Note: the PDK is modified. The flow below ran on IHP SG13G2 with a modified .lib file, in which the cells' delays, pin capacitances and power were randomly rescaled. The results are therefore not those of the original IHP SG13G2. The other PDK files (.lef, .gds, wire RC) are unchanged.

File: src/rtl/pkt_capture_writer_if.sv
// Packet stream in (Avalon-ST sink side) and SDRAM write port out (Avalon-MM master side).
// master = capture writer's view, slave = the MAC/SDRAM environment's view.
interface pkt_capture_writer_if #(
    parameter int N = 32
);
    logic [N-1:0] st_data;
    logic         st_valid;
    logic         st_sop;
    logic         st_eop;
    logic         st_ready;
    logic [N-1:0] m_address;
    logic         m_write;
    logic [N-1:0] m_writedata;
    logic         m_waitrequest;

    modport master (
        input  st_data, st_valid, st_sop, st_eop, m_waitrequest,
        output st_ready, m_address, m_write, m_writedata
    );

    modport slave (
        output st_data, st_valid, st_sop, st_eop, m_waitrequest,
        input  st_ready, m_address, m_write, m_writedata
    );
endinterface

File: src/rtl/pkt_capture_writer.sv
// Captures one packet into a host buffer via Avalon-MM writes; CAPTURE_IRQ_EN adds a DONE-entry pulse on irq.
// Latency: beat accepted at t -> write request at t+1; START edge -> ARMED (or DONE if limit 0) in 1 cycle.
// Backpressure: st_ready drops while the single outstanding write is stalled, after the last beat, and on ABORT.
module pkt_capture_writer #(
    parameter int N = 32
) (
    input  logic                 clk,
    input  logic                 reset,
    input  logic [N-1:0]         in_control,
    input  logic [N-1:0]         in_pkt_addr,
    input  logic [N-1:0]         in_pkt_len,
    pkt_capture_writer_if.master bus,
    output logic [1:0]           state,
    output logic [N-1:0]         captured_len,
    output logic                 overflow,
    output logic                 irq
);
    typedef enum logic [1:0] {
        S_IDLE    = 2'b00,
        S_ARMED   = 2'b01,
        S_CAPTURE = 2'b10,
        S_DONE    = 2'b11
    } state_t;

    localparam logic [N-1:0] WORD = N'(4);

    state_t       st_q;
    logic         start_q;
    logic         accepting;
    logic         draining;
    logic         aborting;
    logic [N-1:0] base;
    logic [N-1:0] limit;
    logic [N-1:0] offset;
    logic [N-1:0] addr_q;
    logic [N-1:0] wdata_q;
    logic         write_q;

    logic         start;
    logic         abort;
    logic         start_rise;
    logic         wr_done;
    logic         ready;
    logic         take;
    logic         at_limit;
    logic [N-1:0] limit_in;
    logic [N-1:0] offset_nxt;
    logic         unused_bits;

    assign start      = in_control[2];
    assign abort      = in_control[3];
    assign start_rise = start && !start_q;
    assign limit_in   = {in_pkt_len[N-1:2], 2'b00};
    assign offset_nxt = offset + WORD;
    assign at_limit   = (offset_nxt == limit);
    assign wr_done    = write_q && !bus.m_waitrequest;
    // ABORT gates ready combinationally so no beat slips in on the abort cycle.
    assign ready      = accepting && !abort && (!write_q || !bus.m_waitrequest);
    assign take       = bus.st_valid && ready && ((st_q == S_CAPTURE) || bus.st_sop);
    assign unused_bits = ^{in_control[N-1:4], in_control[1:0], in_pkt_addr[1:0], in_pkt_len[1:0]};

    assign bus.st_ready    = ready;
    assign bus.m_address   = addr_q;
    assign bus.m_writedata = wdata_q;
    assign bus.m_write     = write_q;
    assign state           = st_q;

    always_ff @(posedge clk) begin
        if (!reset) begin
            st_q         <= S_IDLE;
            start_q      <= 1'b0;
            accepting    <= 1'b0;
            draining     <= 1'b0;
            aborting     <= 1'b0;
            base         <= '0;
            limit        <= '0;
            offset       <= '0;
            addr_q       <= '0;
            wdata_q      <= '0;
            write_q      <= 1'b0;
            captured_len <= '0;
            overflow     <= 1'b0;
        end else begin
            start_q <= start;
            if (wr_done)
                write_q <= 1'b0;
            if (take) begin
                addr_q       <= base + offset;
                wdata_q      <= bus.st_data;
                write_q      <= 1'b1;
                offset       <= offset_nxt;
                captured_len <= captured_len + WORD;
            end
            case (st_q)
                S_IDLE: begin
                    if (start_rise) begin
                        base         <= {in_pkt_addr[N-1:2], 2'b00};
                        limit        <= limit_in;
                        offset       <= '0;
                        captured_len <= '0;
                        overflow     <= 1'b0;
                        draining     <= 1'b0;
                        aborting     <= 1'b0;
                        if (limit_in == '0) begin
                            st_q <= S_DONE;
                        end else begin
                            st_q      <= S_ARMED;
                            accepting <= 1'b1;
                        end
                    end
                end
                S_ARMED, S_CAPTURE: begin
                    if (abort || aborting) begin
                        // Abort is sticky until the outstanding write has been accepted.
                        accepting <= 1'b0;
                        draining  <= 1'b0;
                        if (write_q && bus.m_waitrequest) begin
                            aborting <= 1'b1;
                        end else begin
                            aborting <= 1'b0;
                            st_q     <= S_IDLE;
                        end
                    end else begin
                        if (take) begin
                            st_q <= S_CAPTURE;
                            if (bus.st_eop || at_limit) begin
                                accepting <= 1'b0;
                                draining  <= 1'b1;
                            end
                            if (!bus.st_eop && at_limit)
                                overflow <= 1'b1;
                        end
                        if (draining && wr_done) begin
                            st_q     <= S_DONE;
                            draining <= 1'b0;
                        end
                    end
                end
                S_DONE: begin
                    if (!start)
                        st_q <= S_IDLE;
                end
                default: st_q <= S_IDLE;
            endcase
        end
    end

`ifdef CAPTURE_IRQ_EN
    logic done_entry;

    assign done_entry = ((st_q == S_IDLE) && start_rise && (limit_in == '0)) ||
                        (((st_q == S_ARMED) || (st_q == S_CAPTURE)) && !abort && !aborting &&
                         draining && wr_done);

    always_ff @(posedge clk) begin
        if (!reset)
            irq <= 1'b0;
        else
            irq <= done_entry;
    end
`else
    assign irq = 1'b0;
`endif

endmodule

File: src/flat_wrapper.sv
// flat-port wrapper written by rule: the top's interface ports become plain ports
module pkt_capture_writer_flat 
#(
    parameter int N = 32
)
  (clk, reset, in_control, in_pkt_addr, in_pkt_len, state, captured_len, overflow, irq, bus_st_data, bus_st_valid, bus_st_sop, bus_st_eop, bus_m_waitrequest, bus_st_ready, bus_m_address, bus_m_write, bus_m_writedata);
  pkt_capture_writer_if #(.N(N)) bus_i ();
  input  logic clk;
  input  logic reset;
  input  logic [N-1:0] in_control;
  input  logic [N-1:0] in_pkt_addr;
  input  logic [N-1:0] in_pkt_len;
  output logic [1:0] state;
  output logic [N-1:0] captured_len;
  output logic overflow;
  output logic irq;
  input wire logic [$bits(bus_i.st_data)-1:0] bus_st_data;
  input wire logic [$bits(bus_i.st_valid)-1:0] bus_st_valid;
  input wire logic [$bits(bus_i.st_sop)-1:0] bus_st_sop;
  input wire logic [$bits(bus_i.st_eop)-1:0] bus_st_eop;
  input wire logic [$bits(bus_i.m_waitrequest)-1:0] bus_m_waitrequest;
  output wire logic [$bits(bus_i.st_ready)-1:0] bus_st_ready;
  output wire logic [$bits(bus_i.m_address)-1:0] bus_m_address;
  output wire logic [$bits(bus_i.m_write)-1:0] bus_m_write;
  output wire logic [$bits(bus_i.m_writedata)-1:0] bus_m_writedata;
  assign bus_i.st_data = bus_st_data;
  assign bus_i.st_valid = bus_st_valid;
  assign bus_i.st_sop = bus_st_sop;
  assign bus_i.st_eop = bus_st_eop;
  assign bus_i.m_waitrequest = bus_m_waitrequest;
  assign bus_st_ready = bus_i.st_ready;
  assign bus_m_address = bus_i.m_address;
  assign bus_m_write = bus_i.m_write;
  assign bus_m_writedata = bus_i.m_writedata;
  pkt_capture_writer #(.N(N)) u_core (.clk(clk), .reset(reset), .in_control(in_control), .in_pkt_addr(in_pkt_addr), .in_pkt_len(in_pkt_len), .bus(bus_i), .state(state), .captured_len(captured_len), .overflow(overflow), .irq(irq));
endmodule
File: config.mk
export PLATFORM = ihp-sg13g2
export DESIGN_NAME = pkt_capture_writer_flat
export DESIGN_NICKNAME = d
export VERILOG_FILES = /design/src/rtl/pkt_capture_writer_if.sv /design/src/rtl/pkt_capture_writer.sv /design/src/flat_wrapper.sv
export SDC_FILE = /design/constraint.sdc
export NUM_CORES = 1
export LEC_CHECK = 0
export BUFFER_PORTS_ARGS = -buffer_cell sg13g2_buf_4
export CORE_MARGIN = 20
export CORE_UTILIZATION = 45
export DETAILED_ROUTE_END_ITERATION = 7
export LIB_FILES = /design/modified/sg13g2_stdcell_typ_1p20V_25C.lib
export PLACE_DENSITY = 0.72
export SLEW_MARGIN = 20
export SYNTH_ARGS = -nofsm -noshare
export SYNTH_HDL_FRONTEND = slang
export SYNTH_SLANG_ARGS = --single-unit
File: constraint.sdc
create_clock -name clk -period 3.15 [get_ports clk]
set_input_delay 0.7875 -clock clk [delete_from_list [all_inputs] [get_ports clk]]
set_output_delay 0.7875 -clock clk [all_outputs]
set_load 0.05 [all_outputs]
File: ihp-sg13g2_excerpts/config.mk
# From ihp-sg13g2/config.mk (excerpt)
# A value set with ?= is a default, which the design's own settings replace.
export DONT_USE_CELLS += \
sg13g2_lgcp_1 \
sg13g2_sighold \
sg13g2_slgcp_1 \
sg13g2_dfrbp_2
export IO_PLACER_V ?= Metal2
export IO_PLACER_H ?= Metal3
export CORE_MARGIN ?= 17.5
export PLACE_DENSITY ?= 0.65
export MIN_ROUTING_LAYER    ?= Metal2
export MAX_ROUTING_LAYER    ?= Metal5
File: ihp-sg13g2_excerpts/tech.lef
# From ihp-sg13g2/lef/sg13g2_tech.lef (excerpt)
LAYER Metal1
  TYPE ROUTING ;
  DIRECTION HORIZONTAL ;
  PITCH 0.42 ;
  WIDTH 0.16 ;
END Metal1
LAYER Metal2
  TYPE ROUTING ;
  DIRECTION VERTICAL ;
  PITCH 0.48 ;
  WIDTH 0.20 ;
END Metal2
LAYER Metal3
  TYPE ROUTING ;
  DIRECTION HORIZONTAL ;
  PITCH 0.42 ;
  WIDTH 0.20 ;
END Metal3
LAYER Metal4
  TYPE ROUTING ;
  DIRECTION VERTICAL ;
  PITCH 0.48 ;
  WIDTH 0.20 ;
END Metal4
LAYER Metal5
  TYPE ROUTING ;
  DIRECTION HORIZONTAL ;
  PITCH 0.42 ;
  WIDTH 0.20 ;
END Metal5
# From ihp-sg13g2/lef/sg13g2_stdcell.lef (excerpt)
SITE CoreSite
  CLASS CORE ;
  SIZE 0.48 BY 3.78 ;
END CoreSite
File: ihp-sg13g2_excerpts/setRC.tcl
# From ihp-sg13g2/setRC.tcl (excerpt)
# kohm/um and pF/um, for estimates until the routed wires are extracted.
set_layer_rc -layer Metal2 -resistance 2.53519E-03 -capacitance 1.69121E-04
set_layer_rc -layer Metal3 -resistance 1.54329E-03 -capacitance 1.82832E-04
set_layer_rc -layer Metal4 -resistance 6.31424E-04 -capacitance 1.66454E-04
set_layer_rc -layer Metal5 -resistance 6.84051E-04 -capacitance 8.57431E-05
set_wire_rc -signal -resistance 2.07259E-03 -capacitance 1.73072E-04
set_wire_rc -clock -resistance 2.48603E-03 -capacitance 1.44812E-04
File: ihp-sg13g2_excerpts/modified/cells.lib
/* modified .lib (not the original values) */
/* Excerpt of the modified library that the flow read. Cells: for some kinds of gate, the type with
   the most instances after synthesis of the first run. It also covers part of the worst setup path
   after synthesis of the first run. Delay tables are given for some arcs of that path, cut to the
   rows and columns near its slews and loads. Where several tables fit an arc's edges, the slowest
   sets its delay; tables that set no delay on this path are left out. Further tables are examples,
   with their first few index points only. Everything else is left out. */
/* /design/modified/sg13g2_stdcell_typ_1p20V_25C.lib (modified) */
library (sg13g2_stdcell_typ_1p20V_25C) {
  delay_model : table_lookup;
  capacitive_load_unit (1,pf);
  leakage_power_unit : "1pW";
  time_unit : "1ns";
  voltage_unit : "1V";
  nom_voltage : 1.2;
  power_lut_template (POWER_7x7ds1) {
    variable_1 : input_transition_time;
    variable_2 : total_output_net_capacitance;
  }
  lu_table_template (TIMING_DELAY_7x7ds1) {
    variable_1 : input_net_transition;
    variable_2 : total_output_net_capacitance;
  }
  power_lut_template (passive_POWER_7x1ds1) {
    variable_1 : input_transition_time;
  }
  cell (sg13g2_a21oi_1) {
    area : 9.072;
    cell_leakage_power : 200.335;
    pin (Y) {
      direction : "output";
      function : "!((A1*A2)+B1)";
      max_capacitance : 0.3;
      timing () {
        related_pin : "A1";
        timing_sense : negative_unate;
        timing_type : combinational;
        cell_rise (TIMING_DELAY_7x7ds1) {
          index_1 ("0.0186, 0.0966");
          index_2 ("0.001, 0.0234");
          values ( \
            "0.0614524, 0.234101", \
            "0.0951686, 0.276622" \
          );
        }
      }
    }
    pin (A1) {
      direction : "input";
      capacitance : 0.00316462;
    }
    pin (A2) {
      direction : "input";
      capacitance : 0.00320196;
    }
    pin (B1) {
      direction : "input";
      capacitance : 0.0030222;
    }
  }
  cell (sg13g2_and2_1) {
    area : 9.072;
    cell_leakage_power : 210.543;
    pin (X) {
      direction : "output";
      function : "(A*B)";
      max_capacitance : 0.3;
      timing () {
        related_pin : "B";
        timing_sense : positive_unate;
        timing_type : combinational;
        cell_rise (TIMING_DELAY_7x7ds1) {
          index_1 ("0.0186, 0.0966");
          index_2 ("0.0234, 0.039, 0.0648");
          values ( \
            "0.150884, 0.197961, 0.275306", \
            "0.185127, 0.232265, 0.309641" \
          );
        }
      }
    }
    pin (A) {
      direction : "input";
      capacitance : 0.00294937;
    }
    pin (B) {
      direction : "input";
      capacitance : 0.0029419;
    }
  }
  cell (sg13g2_buf_1) {
    area : 7.2576;
    cell_leakage_power : 230.563;
    pin (X) {
      direction : "output";
      function : "A";
      max_capacitance : 0.3;
      timing () {
        related_pin : "A";
        timing_sense : positive_unate;
        timing_type : combinational;
        cell_rise (TIMING_DELAY_7x7ds1) {
          index_1 ("0.0186, 0.0966");
          index_2 ("0.001, 0.0234, 0.039");
          values ( \
            "0.0695813, 0.161441, 0.222447", \
            "0.116164, 0.208919, 0.270025" \
          );
        }
      }
    }
    pin (A) {
      direction : "input";
      capacitance : 0.00203705;
    }
  }
  cell (sg13g2_dfrbpq_1) {
    area : 48.9888;
    cell_leakage_power : 893.403;
    pin (Q) {
      direction : "output";
      function : "IQ";
      max_capacitance : 0.3;
      timing () {
        related_pin : "CLK";
        timing_sense : non_unate;
        timing_type : rising_edge;
        cell_rise (TIMING_DELAY_7x7ds1) {
          index_1 ("0.0186, 0.0966, 0.174");
          index_2 ("0.001, 0.0234");
          values ( \
            "0.207895, 0.294669", \
            "0.257864, 0.345404", \
            "0.292004, 0.379383" \
          );
        }
      }
    }
    pin (CLK) {
      direction : "input";
      capacitance : 0.00254811;
      internal_power () {
        rise_power (passive_POWER_7x1ds1) {
          index_1 ("0.0186, 0.0966, 0.174");
          values ( \
            "0.0119305, 0.0115133, 0.0115419" \
          );
        }
      }
    }
    pin (D) {
      direction : "input";
      capacitance : 0.00130605;
    }
    pin (RESET_B) {
      direction : "input";
      capacitance : 0.00467973;
    }
    ff (IQ,IQN) {
      clear : "RESET_B'";
      clocked_on : "CLK";
      next_state : "D";
    }
  }
  cell (sg13g2_inv_1) {
    area : 5.4432;
    cell_leakage_power : 119.706;
    pin (Y) {
      direction : "output";
      function : "!(A)";
      max_capacitance : 0.3;
      timing () {
        related_pin : "A";
        timing_sense : negative_unate;
        timing_type : combinational;
        cell_rise (TIMING_DELAY_7x7ds1) {
          index_1 ("0.0186, 0.0966, 0.174");
          index_2 ("0.001, 0.0234");
          values ( \
            "0.0304358, 0.125647", \
            "0.0589534, 0.188521", \
            "0.0731998, 0.238324" \
          );
        }
      }
    }
    pin (A) {
      direction : "input";
      capacitance : 0.00275275;
    }
  }
  cell (sg13g2_mux2_1) {
    area : 18.144;
    cell_leakage_power : 354.728;
    pin (X) {
      direction : "output";
      function : "(!S*A0)+(S*A1)";
      max_capacitance : 0.3;
      timing () {
        related_pin : "A0";
        timing_sense : positive_unate;
        timing_type : combinational;
        cell_rise (TIMING_DELAY_7x7ds1) {
          index_1 ("0.0186, 0.0966, 0.174");
          index_2 ("0.001, 0.0234, 0.039");
          values ( \
            "0.0909821, 0.172309, 0.223429", \
            "0.13188, 0.213591, 0.264821", \
            "0.159711, 0.24245, 0.293845" \
          );
        }
      }
      internal_power () {
        related_pin : "S";
        rise_power (POWER_7x7ds1) {
          index_1 ("0.0186, 0.0966, 0.174");
          index_2 ("0.001, 0.0234");
          values ( \
            "0.00934907, 0.00974109", \
            "0.00925499, 0.00962713", \
            "0.00922286, 0.00952207" \
          );
        }
      }
    }
    pin (A0) {
      direction : "input";
      capacitance : 0.00336447;
    }
    pin (A1) {
      direction : "input";
      capacitance : 0.00349038;
    }
    pin (S) {
      direction : "input";
      capacitance : 0.00611088;
    }
  }
  cell (sg13g2_nand2_1) {
    area : 7.2576;
    cell_leakage_power : 157.616;
    pin (Y) {
      direction : "output";
      function : "!(A*B)";
      max_capacitance : 0.3;
    }
    pin (A) {
      direction : "input";
      capacitance : 0.00282821;
    }
    pin (B) {
      direction : "input";
      capacitance : 0.00291856;
    }
  }
  cell (sg13g2_nand4_1) {
    area : 10.8864;
    pin (Y) {
      direction : "output";
      function : "!(A*B*C*D)";
      max_capacitance : 0.3;
      timing () {
        related_pin : "A";
        timing_sense : negative_unate;
        timing_type : combinational;
        cell_fall (TIMING_DELAY_7x7ds1) {
          index_1 ("0.174, 0.3294");
          index_2 ("0.001, 0.0234");
          values ( \
            "0.0915327, 0.272471", \
            "0.115259, 0.326542" \
          );
        }
      }
    }
    pin (A) {
      direction : "input";
      capacitance : 0.00281361;
    }
    pin (B) {
      direction : "input";
      capacitance : 0.00295013;
    }
    pin (C) {
      direction : "input";
      capacitance : 0.00296849;
    }
    pin (D) {
      direction : "input";
      capacitance : 0.00293935;
    }
  }
  cell (sg13g2_nor2_1) {
    area : 7.2576;
    cell_leakage_power : 128.531;
    pin (Y) {
      direction : "output";
      function : "!(A+B)";
      max_capacitance : 0.3;
      timing () {
        related_pin : "B";
        timing_sense : negative_unate;
        timing_type : combinational;
        cell_rise (TIMING_DELAY_7x7ds1) {
          index_1 ("0.0966, 0.174");
          index_2 ("0.001, 0.0234");
          values ( \
            "0.0658997, 0.229602", \
            "0.0798618, 0.267187" \
          );
        }
      }
    }
    pin (A) {
      direction : "input";
      capacitance : 0.00340556;
    }
    pin (B) {
      direction : "input";
      capacitance : 0.00326935;
    }
  }
  cell (sg13g2_o21ai_1) {
    area : 9.072;
    cell_leakage_power : 220.354;
    pin (Y) {
      direction : "output";
      function : "!((A1+A2)*B1)";
      max_capacitance : 0.3;
      timing () {
        related_pin : "A1";
        timing_sense : negative_unate;
        timing_type : combinational;
        cell_rise (TIMING_DELAY_7x7ds1) {
          index_1 ("0.0186, 0.0966, 0.174");
          index_2 ("0.001, 0.0234");
          values ( \
            "0.0949149, 0.31755", \
            "0.135395, 0.363565", \
            "0.161715, 0.402946" \
          );
        }
      }
    }
    pin (A1) {
      direction : "input";
      capacitance : 0.00333783;
    }
    pin (A2) {
      direction : "input";
      capacitance : 0.00330719;
    }
    pin (B1) {
      direction : "input";
      capacitance : 0.00317753;
    }
  }
  cell (sg13g2_or2_1) {
    area : 9.072;
    cell_leakage_power : 186.13;
    pin (X) {
      direction : "output";
      function : "(A+B)";
      max_capacitance : 0.3;
      timing () {
        related_pin : "A";
        timing_sense : positive_unate;
        timing_type : combinational;
        cell_rise (TIMING_DELAY_7x7ds1) {
          index_1 ("0.0186, 0.0966, 0.174");
          index_2 ("0.001, 0.0234, 0.039");
          values ( \
            "0.057494, 0.124788, 0.169089", \
            "0.095401, 0.163229, 0.207584", \
            "0.119847, 0.188561, 0.232875" \
          );
        }
      }
    }
    pin (A) {
      direction : "input";
      capacitance : 0.00291312;
    }
    pin (B) {
      direction : "input";
      capacitance : 0.0027106;
    }
  }
  cell (sg13g2_tiehi) {
    area : 7.2576;
    cell_leakage_power : 70.8406;
    pin (L_HI) {
      direction : "output";
      function : "1";
    }
  }
  cell (sg13g2_xnor2_1) {
    area : 14.5152;
    cell_leakage_power : 257.092;
    pin (Y) {
      direction : "output";
      function : "!(A^B)";
      max_capacitance : 0.3;
      internal_power () {
        related_pin : "B";
        rise_power (POWER_7x7ds1) {
          index_1 ("0.0186, 0.0966, 0.174");
          index_2 ("0.001, 0.0234, 0.039");
          values ( \
            "0.0104206, 0.0103773, 0.0101409", \
            "0.00997889, 0.0101854, 0.0101352", \
            "0.0099862, 0.0102037, 0.0101316" \
          );
        }
      }
    }
    pin (A) {
      direction : "input";
      capacitance : 0.00579044;
    }
    pin (B) {
      direction : "input";
      capacitance : 0.00524096;
    }
  }
  cell (sg13g2_xor2_1) {
    area : 14.5152;
    pin (X) {
      direction : "output";
      function : "(A^B)";
      max_capacitance : 0.3;
      timing () {
        related_pin : "B";
        timing_sense : positive_unate;
        timing_type : combinational;
        when : "!A";
        cell_fall (TIMING_DELAY_7x7ds1) {
          index_1 ("0.0186, 0.0966");
          index_2 ("0.001, 0.0234");
          values ( \
            "0.109302, 0.191533", \
            "0.15144, 0.235621" \
          );
        }
      }
    }
    pin (A) {
      direction : "input";
      capacitance : 0.00591763;
    }
    pin (B) {
      direction : "input";
      capacitance : 0.00528968;
    }
  }
}
(results with the modified .lib)
# Use of the excerpt's cells after synthesis of the first run
[synth_cell_usage] cell="dfrbpq_1" n=190 area_um2=9307.9
[synth_cell_usage] cell="nand2_1" n=159 area_um2=1154.0
[synth_cell_usage] cell="nor2_1" n=126 area_um2=914.5
[synth_cell_usage] cell="xnor2_1" n=99 area_um2=1437.0
[synth_cell_usage] cell="buf_1" n=93 area_um2=675.0
[synth_cell_usage] cell="a21oi_1" n=87 area_um2=789.3
[synth_cell_usage] cell="and2_1" n=82 area_um2=743.9
[synth_cell_usage] cell="mux2_1" n=66 area_um2=1197.5
[synth_cell_usage] cell="o21ai_1" n=51 area_um2=462.7
[synth_cell_usage] cell="xor2_1" n=49 area_um2=711.2
[synth_cell_usage] cell="inv_1" n=35 area_um2=190.5
[synth_cell_usage] cell="nand4_1" n=17 area_um2=185.1
[synth_cell_usage] cell="or2_1" n=15 area_um2=136.1
[synth_cell_usage] cell="tiehi" n=1 area_um2=7.3
[synth_cell_usage] cell="other types (20)" n=186 area_um2=2075.2
[synth_cell_usage] cell="all cells" n=1256 area_um2=19986.9

# Worst setup path after synthesis of the first run, arc by arc
# OpenSTA, ideal clock, no wires.
[synth_path_start] path_type="input-to-reg" port_arrival_ns=0.7875
[synth_path_arcs] cell="nor2b_1" arc="A to Y" edges="fall to rise" in_slew_ns=0.0000 fanout=1 load_pF=0.0030 arc_delay_ns=0.0469 out_arrival_ns=0.8344
[synth_path_arcs] cell="and2_1" arc="B to X" edges="rise to rise" in_slew_ns=0.0502 fanout=4 load_pF=0.0587 arc_delay_ns=0.2708 out_arrival_ns=1.1052
[synth_path_arcs] cell="nand4_1" arc="A to Y" edges="rise to fall" in_slew_ns=0.2663 fanout=2 load_pF=0.0084 arc_delay_ns=0.1714 out_arrival_ns=1.2766
[synth_path_arcs] cell="nor2_1" arc="B to Y" edges="fall to rise" in_slew_ns=0.1464 fanout=4 load_pF=0.0142 arc_delay_ns=0.1807 out_arrival_ns=1.4572
[synth_path_arcs] cell="and4_1" arc="D to X" edges="rise to rise" in_slew_ns=0.1690 fanout=4 load_pF=0.0143 arc_delay_ns=0.2557 out_arrival_ns=1.7130
[synth_path_arcs] cell="and4_1" arc="D to X" edges="rise to rise" in_slew_ns=0.0954 fanout=4 load_pF=0.0142 arc_delay_ns=0.2337 out_arrival_ns=1.9467
[synth_path_arcs] cell="and4_1" arc="D to X" edges="rise to rise" in_slew_ns=0.0952 fanout=4 load_pF=0.0142 arc_delay_ns=0.2336 out_arrival_ns=2.1803
[synth_path_arcs] cell="and3_1" arc="C to X" edges="rise to rise" in_slew_ns=0.0952 fanout=3 load_pF=0.0112 arc_delay_ns=0.1796 out_arrival_ns=2.3599
[synth_path_arcs] cell="and2_1" arc="A to X" edges="rise to rise" in_slew_ns=0.0772 fanout=2 load_pF=0.0083 arc_delay_ns=0.1222 out_arrival_ns=2.4820
[synth_path_arcs] cell="nand2_1" arc="B to Y" edges="rise to fall" in_slew_ns=0.0523 fanout=1 load_pF=0.0052 arc_delay_ns=0.0578 out_arrival_ns=2.5398
[synth_path_arcs] cell="xor2_1" arc="B to X" edges="fall to fall" in_slew_ns=0.0815 fanout=1 load_pF=0.0032 arc_delay_ns=0.1514 out_arrival_ns=2.6912
[synth_path_arcs] cell="nor2_1" arc="B to Y" edges="fall to rise" in_slew_ns=0.1018 fanout=1 load_pF=0.0013 arc_delay_ns=0.0690 out_arrival_ns=2.7603
[synth_capture] arrival_ns=2.7603 required_time_ns=2.9818 setup_slack_ns=0.2215

(results with the modified .lib)
==> impl_summary.txt, run 1 <==
----------------------------------------------------
[Status]
  Status ... finished, violations left
  Violated checks ... fanout limit

[Timing]
  Number of failing hold endpoints at the final stage ... 0
  Setup repair after global routing missed its margin ... yes
  Highest clock rate ... ~0.34 GHz
  Max transition margin ... a little over 80%
  Worst slack on hold paths ... 387 ps
  Worst slew pin tran ... 439 ps
  Final min period ... 2950 ps
  Worst-case clock skew ... 9.51 ps
  Final number of max-transition violations ... 0
  Final setup fails ... 0
  Final Cycle Share ... 93.6%
  Number of max-fanout violations in the final report ... 1
  Final worst-path setup slack ... 200 ps

[CTS]
  Clk pin slew, worst setup/hold paths ... ~40 ps
  CTS root buffer ... sg13g2_buf_8
  Total CTS buffers ... just under 50
  Clock sink total ... 190
  Max H-tree Level ... 5
  CTS Buffer Depth ... 3
  Clock latency at the later pin of the worst-skew pair ... ~540 ps
  Clock tree from TritonCTS ... built

[Power and ir drop]
  P_sw ... 0.00126 W
  Comb power frac ... 13.2%
  Static power due to leakage ... about 1800 nW
  PnR Total Power ... about 0.007 W
  Proportion of total power due to net switching ... 18.0%
  Clock Power Share ... 32.3%
  Largest vdd supply drop ... approximately 3900 uV
  PwrDens ... 273 nW/um2
  Share of power burned in registers ... between 50% and 60%
  Cell-internal power ... 0.00576 W

[Floorplan]
  Die Area ... 62900 um2
  Number of top-level pins ... approximately 240
  Number of well-tap cells placed ... 0
  Site row count ... 55
  Width of the die ... 251 um
  Placeable core region ... 43700 um2
  Die Height ... 251 um
  Initial Util ... a little under half

[Synthesis]
  Synthesized netlist cell count ... 1256
  Xor and xnor fraction of the mapped netlist area ... 10.7%
  Sequential cell area fraction in the yosys report ... 46.6%
  Biggest area consumer among synthesized cells ... sg13g2_dfrbpq_1
  Syn Area/Cell ... 15.9 um2
  Compound-Gate Fraction of Synth Area ... 8.66%
  Number of synthesized register bits ... 190
  Largest family of logic cells by synthesized area ... simple AND/OR/NAND/NOR gates
  Top_reg_cell synth ... sg13g2_dfrbpq_1
  Area share of and/or/nand/nor cells after synthesis ... 22.2%
  Multiplexer fraction of the synthesized cell area ... 5.99%
  Count of warnings emitted by yosys ... 1
  Share of Yosys cell area claimed by the top area cell type ... a little under half
  Cell area after synthesis ... 20000 um2
  Unique masters post-synth ... 34
  Biggest area contributors in the synthesized netlist ... sg13g2_dfrbpq_1 47%, sg13g2_xnor2_1 7.2%, sg13g2_mux2_1 6.0%, sg13g2_nand2_1 5.8%, sg13g2_nor2_1 4.6%

[Place]
  Routability cong. ... 0.519
  Cell count after placement ... 1649
  Placed wire-length estimate ... 34.3 mm
  Count of port buffers added during placement ... 196
  Placement Setup Slack ... ~100 ps

[Cells and area]
  Number of cells in the finished layout apart from fillers ... between 1500 and 2000
  Fraction of layout instances using a drive strength above 1 ... 15.8%
  Most frequent standard cell in the layout excluding fill and tap cells ... sg13g2_buf_4
  Number of nets in the layout ... 1840
  Layout Area Growth over Synthesis ... 28.8%
  Total inserted antenna cells ... 0
  Commonest cells after routing, fill and taps aside ... 196 x sg13g2_buf_4, 190 x sg13g2_tiehi, 189 x sg13g2_dfrbpq_1, 158 x sg13g2_nand2_1, 126 x sg13g2_nor2_1

[Route]
  # DRC ... 0
  DRC violation total after the first TritonRoute iteration ... roughly 320
  Antenna-violating nets left ... 0
  Number of vias per cell after detailed routing ... roughly 5.3
  Total detailed-routing wirelength ... 41.9 mm
  Detailed-routing iteration count for the pre-antenna-repair pass ... 4
  Number of vias in the routed layout ... 9089
  Average wire per standard cell ... 24.5 um

[Setup path]
  Sort of element at the start of the critical path ... register
  Crit end category ... register
  Buffers and inverters on the worst path ... 2
  Delay of the slowest critical-path stage ... 320 ps
  CP top delay family ... compound AO/OA/AOI/OAI gates
  Critical Path, Cell by Cell ... a22oi_1 > o21ai_1 > a21oi_2 > a221oi_1 > buf_2 > a221oi_1 > o21ai_1 > a221oi_1 > buf_1 > nand2_1 > a21oi_1 > o21ai_1 > xnor2_1 > a21oi_1
  Worst EP required ... 3510 ps
  Worst setup path category ... register to register
  Critical Path AT ... 3310 ps
  Cell at the slowest stage of the critical path ... sg13g2_a221oi_1
  Largest driver fanout on the critical path ... 4

[Global route]
  Number of global-route vias before repair ... 9492
  Pin count of the biggest net entering global routing ... 17
  Global-route congestion overflow total ... 0
  Global-route wire length before repair ... 64.0 mm
  GRT Overall Usage ... 8.77%
  Number of antenna violations at the first check in global routing ... 0

[Hold path]
  Hold WC Path Type ... register to register

[Run]
  Max-cap check violation count ... 0

----------------------------------------------------
[cell families after synthesis]
family / Yosys count
XOR/XNOR: 148
AO/OA/AOI/OAI: 176
multiplexers: 66
other: 2
flip-flops: 190
AND/OR/NAND/NOR: 526
buffers and inverters: 148
[through the flow]
step / setup TNS, ps / util, % / area (um2)
2_1_floorplan: 0 / - / 21400
3_3_place_gp: 0 / 55.3 / 24200
3_5_place_dp: 0 / 55.3 / 24200
4_1_cts: 0 / 58.7 / 25700
5_1_grt: -175 / 58.9 / 25700
6_report: 0 / 58.9 / 25700
[repair_timing]
action / CTS / global route
setup buffers: 0 / 6
endpoints found under the setup margin: 0 / 11
hold buffers: 0 / 0
resized for setup: 0 / 6
[power by group through the flow]
stage | Clock (W) | Combinational, W | Sequential [W]
CTS | 0.00231 | 0.000928 | 0.00382
detailed placement | 0 | 0.000924 | 0.00387
global route | 0.00241 | 0.00101 | 0.00383
floorplan | 0 | 0.000634 | 0.00388
global placement | 0 | 0.000910 | 0.00386
finish | 0.00227 | 0.000929 | 0.00382
[worst min-delay path: stages, from the launching register on]
cell and delay [ps]:
sg13g2_dfrbpq_1 240, sg13g2_nand2_1 40, sg13g2_a21oi_1 60
[routing by layer]
| layer | GRT usage [%] | vias up | wire (um) |
|---|---|---|---|
| Metal1 | - | 5009 | - |
| Metal2 | 21.2 | 3976 | 21900 |
| Metal3 | 14.4 | 104 | 19100 |
| Metal4 | 0.160 | 0 | 841 |
| Metal5 | 0 | - | 0 |
[flip-flops by register name, indices dropped and copies added, names as in the netlist, 2 cells and up]
signal / count
u_core.base: 30
u_core.bus.m_address: 30
u_core.bus.m_writedata: 32
u_core.captured_len: 30
u_core.limit: 30
u_core.offset: 30
u_core.state: 2
[cells in the mapped netlist (all sizes together), types with 4 or more instances]
library cell  count
buf             113
nand2b            6
a21o             14
a221oi           10
nor4             19
or2              17
nor2            127
xor2             49
xnor2            99
nor2b            14
and2             82
nand3            31
nand4            17
o21ai            51
mux2             66
a22oi            13
inv              35
nor3             31
nand3b            4
a21oi            88
and4             10
dfrbpq          190
and3              6
nand2           159
[path summary, 6_finish.rpt]
check,slack (ps),start,endpoint,cells after the start
max,200,u_core.offset[3],u_core.bus.m_address[28],14
min,390,u_core.bus.m_address[8],u_core.bus.m_address[8],2
max reg2reg,200,u_core.offset[3],u_core.bus.m_address[28],14
min reg2reg,390,u_core.bus.m_address[8],u_core.bus.m_address[8],2
[area by class of cell]
type                       count  area, um2
clock buffer                  49       1500
clock inverter                 2       10.9
fill                        2380      18000
inverter                      35        191
multi-input combinational    916       9540
sequential                   190       9310
tie                          195       1420
timing repair buffer         319       3780
(Power assumes the default switching activity.)
==> run 2: changes to the inputs <==
--- a/config.mk
+++ b/config.mk
@@ -5,12 +5,12 @@
 export SDC_FILE = /design/constraint.sdc
 export NUM_CORES = 1
 export LEC_CHECK = 0
-export BUFFER_PORTS_ARGS = -buffer_cell sg13g2_buf_4
 export CORE_MARGIN = 20
 export CORE_UTILIZATION = 45
 export DETAILED_ROUTE_END_ITERATION = 7
+export DONT_BUFFER_PORTS = 1
 export LIB_FILES = /design/modified/sg13g2_stdcell_typ_1p20V_25C.lib
-export PLACE_DENSITY = 0.72
+export PLACE_DENSITY = 0.65
 export SLEW_MARGIN = 20
 export SYNTH_ARGS = -nofsm -noshare
 export SYNTH_HDL_FRONTEND = slang
(results with the modified .lib)
==> run 2 against run 1 <==
Compared with the run above:
- the flow still finishes with violations (fanout limit)
- worst hold slack worse by 37 ps
- fmax fell by 5.4%
- non-clock buffer count is 188 lower
- power fell by 1.9%
- first-iteration DRC count up 39%
- critical path depth up 2
- sequential share of layout area up 4.4 points
- clock power hardly changed
- worst setup slack worse by 170 ps
- routed wire length shrank 4.1%
- die area did not move
- via count decreased by 7.2%
- critical path type unchanged
- critical endpoint is now u_core.bus.m_address[22]
==> impl_summary.txt, run 2 (synthesis gave the netlist of run 1 again) <==
----------------------------------------------------
[Status]
  Status ... finished, violations left
  Violated checks ... fanout limit

[CTS]
  Clock tree from TritonCTS ... built
  CTS Buffer Depth ... 3
  CTS root buffer ... sg13g2_buf_8
  Clk pin slew, worst setup/hold paths ... 40 ps
  Total CTS buffers ... 49
  Clock sink total ... 190
  Clock latency at the later pin of the worst-skew pair ... 540 ps
  Max H-tree Level ... 5

[Global route]
  GRT Overall Usage ... approximately 8.4%
  Number of antenna violations at the first check in global routing ... 0
  Pin count of the biggest net entering global routing ... 76
  Global-route wire length before repair ... 60.2 mm
  Global-route congestion overflow total ... 0
  Number of global-route vias before repair ... 8565

[Place]
  Count of port buffers added during placement ... 0
  Placement Setup Slack ... approximately 100 ps
  Placed wire-length estimate ... around 32 mm
  Routability cong. ... 0.523

[Timing]
  Highest clock rate ... 0.321 GHz
  Final Cycle Share ... 99.0%
  Total negative setup slack ... 0 ps
  Final setup fails ... 0
  Number of failing hold endpoints at the final stage ... 0
  Final number of max-transition violations ... 0
  Number of max-fanout violations in the final report ... 1
  Max transition margin ... 81.2%
  Worst slew pin tran ... 470 ps
  Final min period ... 3120 ps
  Final worst-path setup slack ... between 30 and 40 ps
  Worst-case clock skew ... 8.23 ps
  Setup repair after global routing missed its margin ... yes

[Cells and area]
  Commonest cells after routing, fill and taps aside ... 190 x sg13g2_tiehi, 188 x sg13g2_dfrbpq_1, 159 x sg13g2_nand2_1, 126 x sg13g2_nor2_1, 122 x sg13g2_buf_1
  Number of flip-flops under the largest register name ... 32
  Most frequent standard cell in the layout excluding fill and tap cells ... sg13g2_tiehi
  Total inserted antenna cells ... 0
  Number of nets in the layout ... 1652
  Fraction of layout instances using a drive strength above 1 ... 4.68%
  Layout Area Growth over Synthesis ... 14.9%
  End-of-flow core utilization ... 52.6%

[Power and ir drop]
  Largest vdd supply drop ... 7690 uV
  PnR Total Power ... 0.00688 W
  Static power due to leakage ... between 1500 and 2000 nW
  PwrDens ... 300 nW/um2

[Floorplan]
  Number of top-level pins ... 236
  Die Area ... 62900 um2
  Placeable core region ... 43700 um2
  Initial Util ... ~46%
  Die Height ... 251 um
  Width of the die ... roughly 250 um
  Site row count ... 55
  Number of well-tap cells placed ... 0

[Hold path]
  Hold path cells ... 1
  Hold WC Path Type ... primary input to register

[Run]
  Max-cap check violation count ... 0

[Setup path]
  Crit end category ... register
  Largest driver fanout on the critical path ... 5
  Worst setup path category ... register to register
  Worst EP required ... 3490 ps
  Number of cells on the worst reg-to-reg path ... 16
  Sort of element at the start of the critical path ... register
  Critical Path AT ... 3460 ps

[Route]
  Antenna-violating nets left ... 0
  # DRC ... 0
  Average wire per standard cell ... between 20 and 30 um
  Number of vias per cell after detailed routing ... 5.56
  Detailed-routing iteration count for the pre-antenna-repair pass ... 4
  Total detailed-routing wirelength ... 40.2 mm
  DRC violation total after the first TritonRoute iteration ... 450
  Number of vias in the routed layout ... between 8000 and 9000

----------------------------------------------------
## run 2: where the power goes
part           total, W  internal, W  switching (W)
sequential      0.00387      0.00373       0.000146
clock           0.00228      0.00156       0.000715
combinational  0.000735     0.000368       0.000367
total           0.00688      0.00565        0.00123
## run 2: timing repair
| action | in CTS | in global routing |
|---|---|---|
| hold buffers | 0 | 0 |
| resized for setup | 0 | 10 |
| hold endpoints to repair | 0 | 0 |
| endpoints found under the setup margin | 0 | 12 |
| setup buffers | 0 | 10 |
## run 2: path summary, 6_finish.rpt
check / end / start / slack, ps
hold / removal: u_core.start_q / in_control[2] / 350
hold reg to reg: u_core.draining / u_core.draining / 420
setup reg to reg: u_core.bus.m_address[22] / u_core.base[3] / 30
setup / recovery: u_core.bus.m_address[22] / u_core.base[3] / 30
## run 2: stage by stage
step	std cells	hold slack, ps	cell area (um2)
floorplan	1449	361	21400
global placement	1457	385	21300
detailed placement	1457	398	21300
CTS	1508	325	22800
global route	1518	301	23000
finish	1518	350	23000
## run 2: final cells by class
cell class | count | area [um2]
clock buffer | 49 | 1500
clock inverter | 2 | 10.9
fill | 2517 | 20700
inverter | 35 | 191
multi-input combinational | 916 | 9560
sequential | 190 | 9310
tie | 195 | 1420
timing repair buffer | 131 | 982
## run 2: critical path: stages, from the launching register on
cell and delay (ps):
sg13g2_dfrbpq_2 270, sg13g2_a22oi_1 140, sg13g2_o21ai_1 260, sg13g2_buf_1 190, sg13g2_nand2_1 50, sg13g2_a221oi_1 170
sg13g2_buf_2 200, sg13g2_a221oi_1 200, sg13g2_nor2_2 200, sg13g2_buf_1 160, sg13g2_nand2_1 80, sg13g2_a22oi_1 150
sg13g2_buf_2 210, sg13g2_nor3_2 80, sg13g2_o21ai_1 210, sg13g2_xor2_1 220, sg13g2_a21oi_1 140
## run 2: metal layers
layer	global-route usage, %	routed length (um)
Metal5	0	0
Metal3	13.7	18500
Metal2	20.4	21100
Metal4	0	526
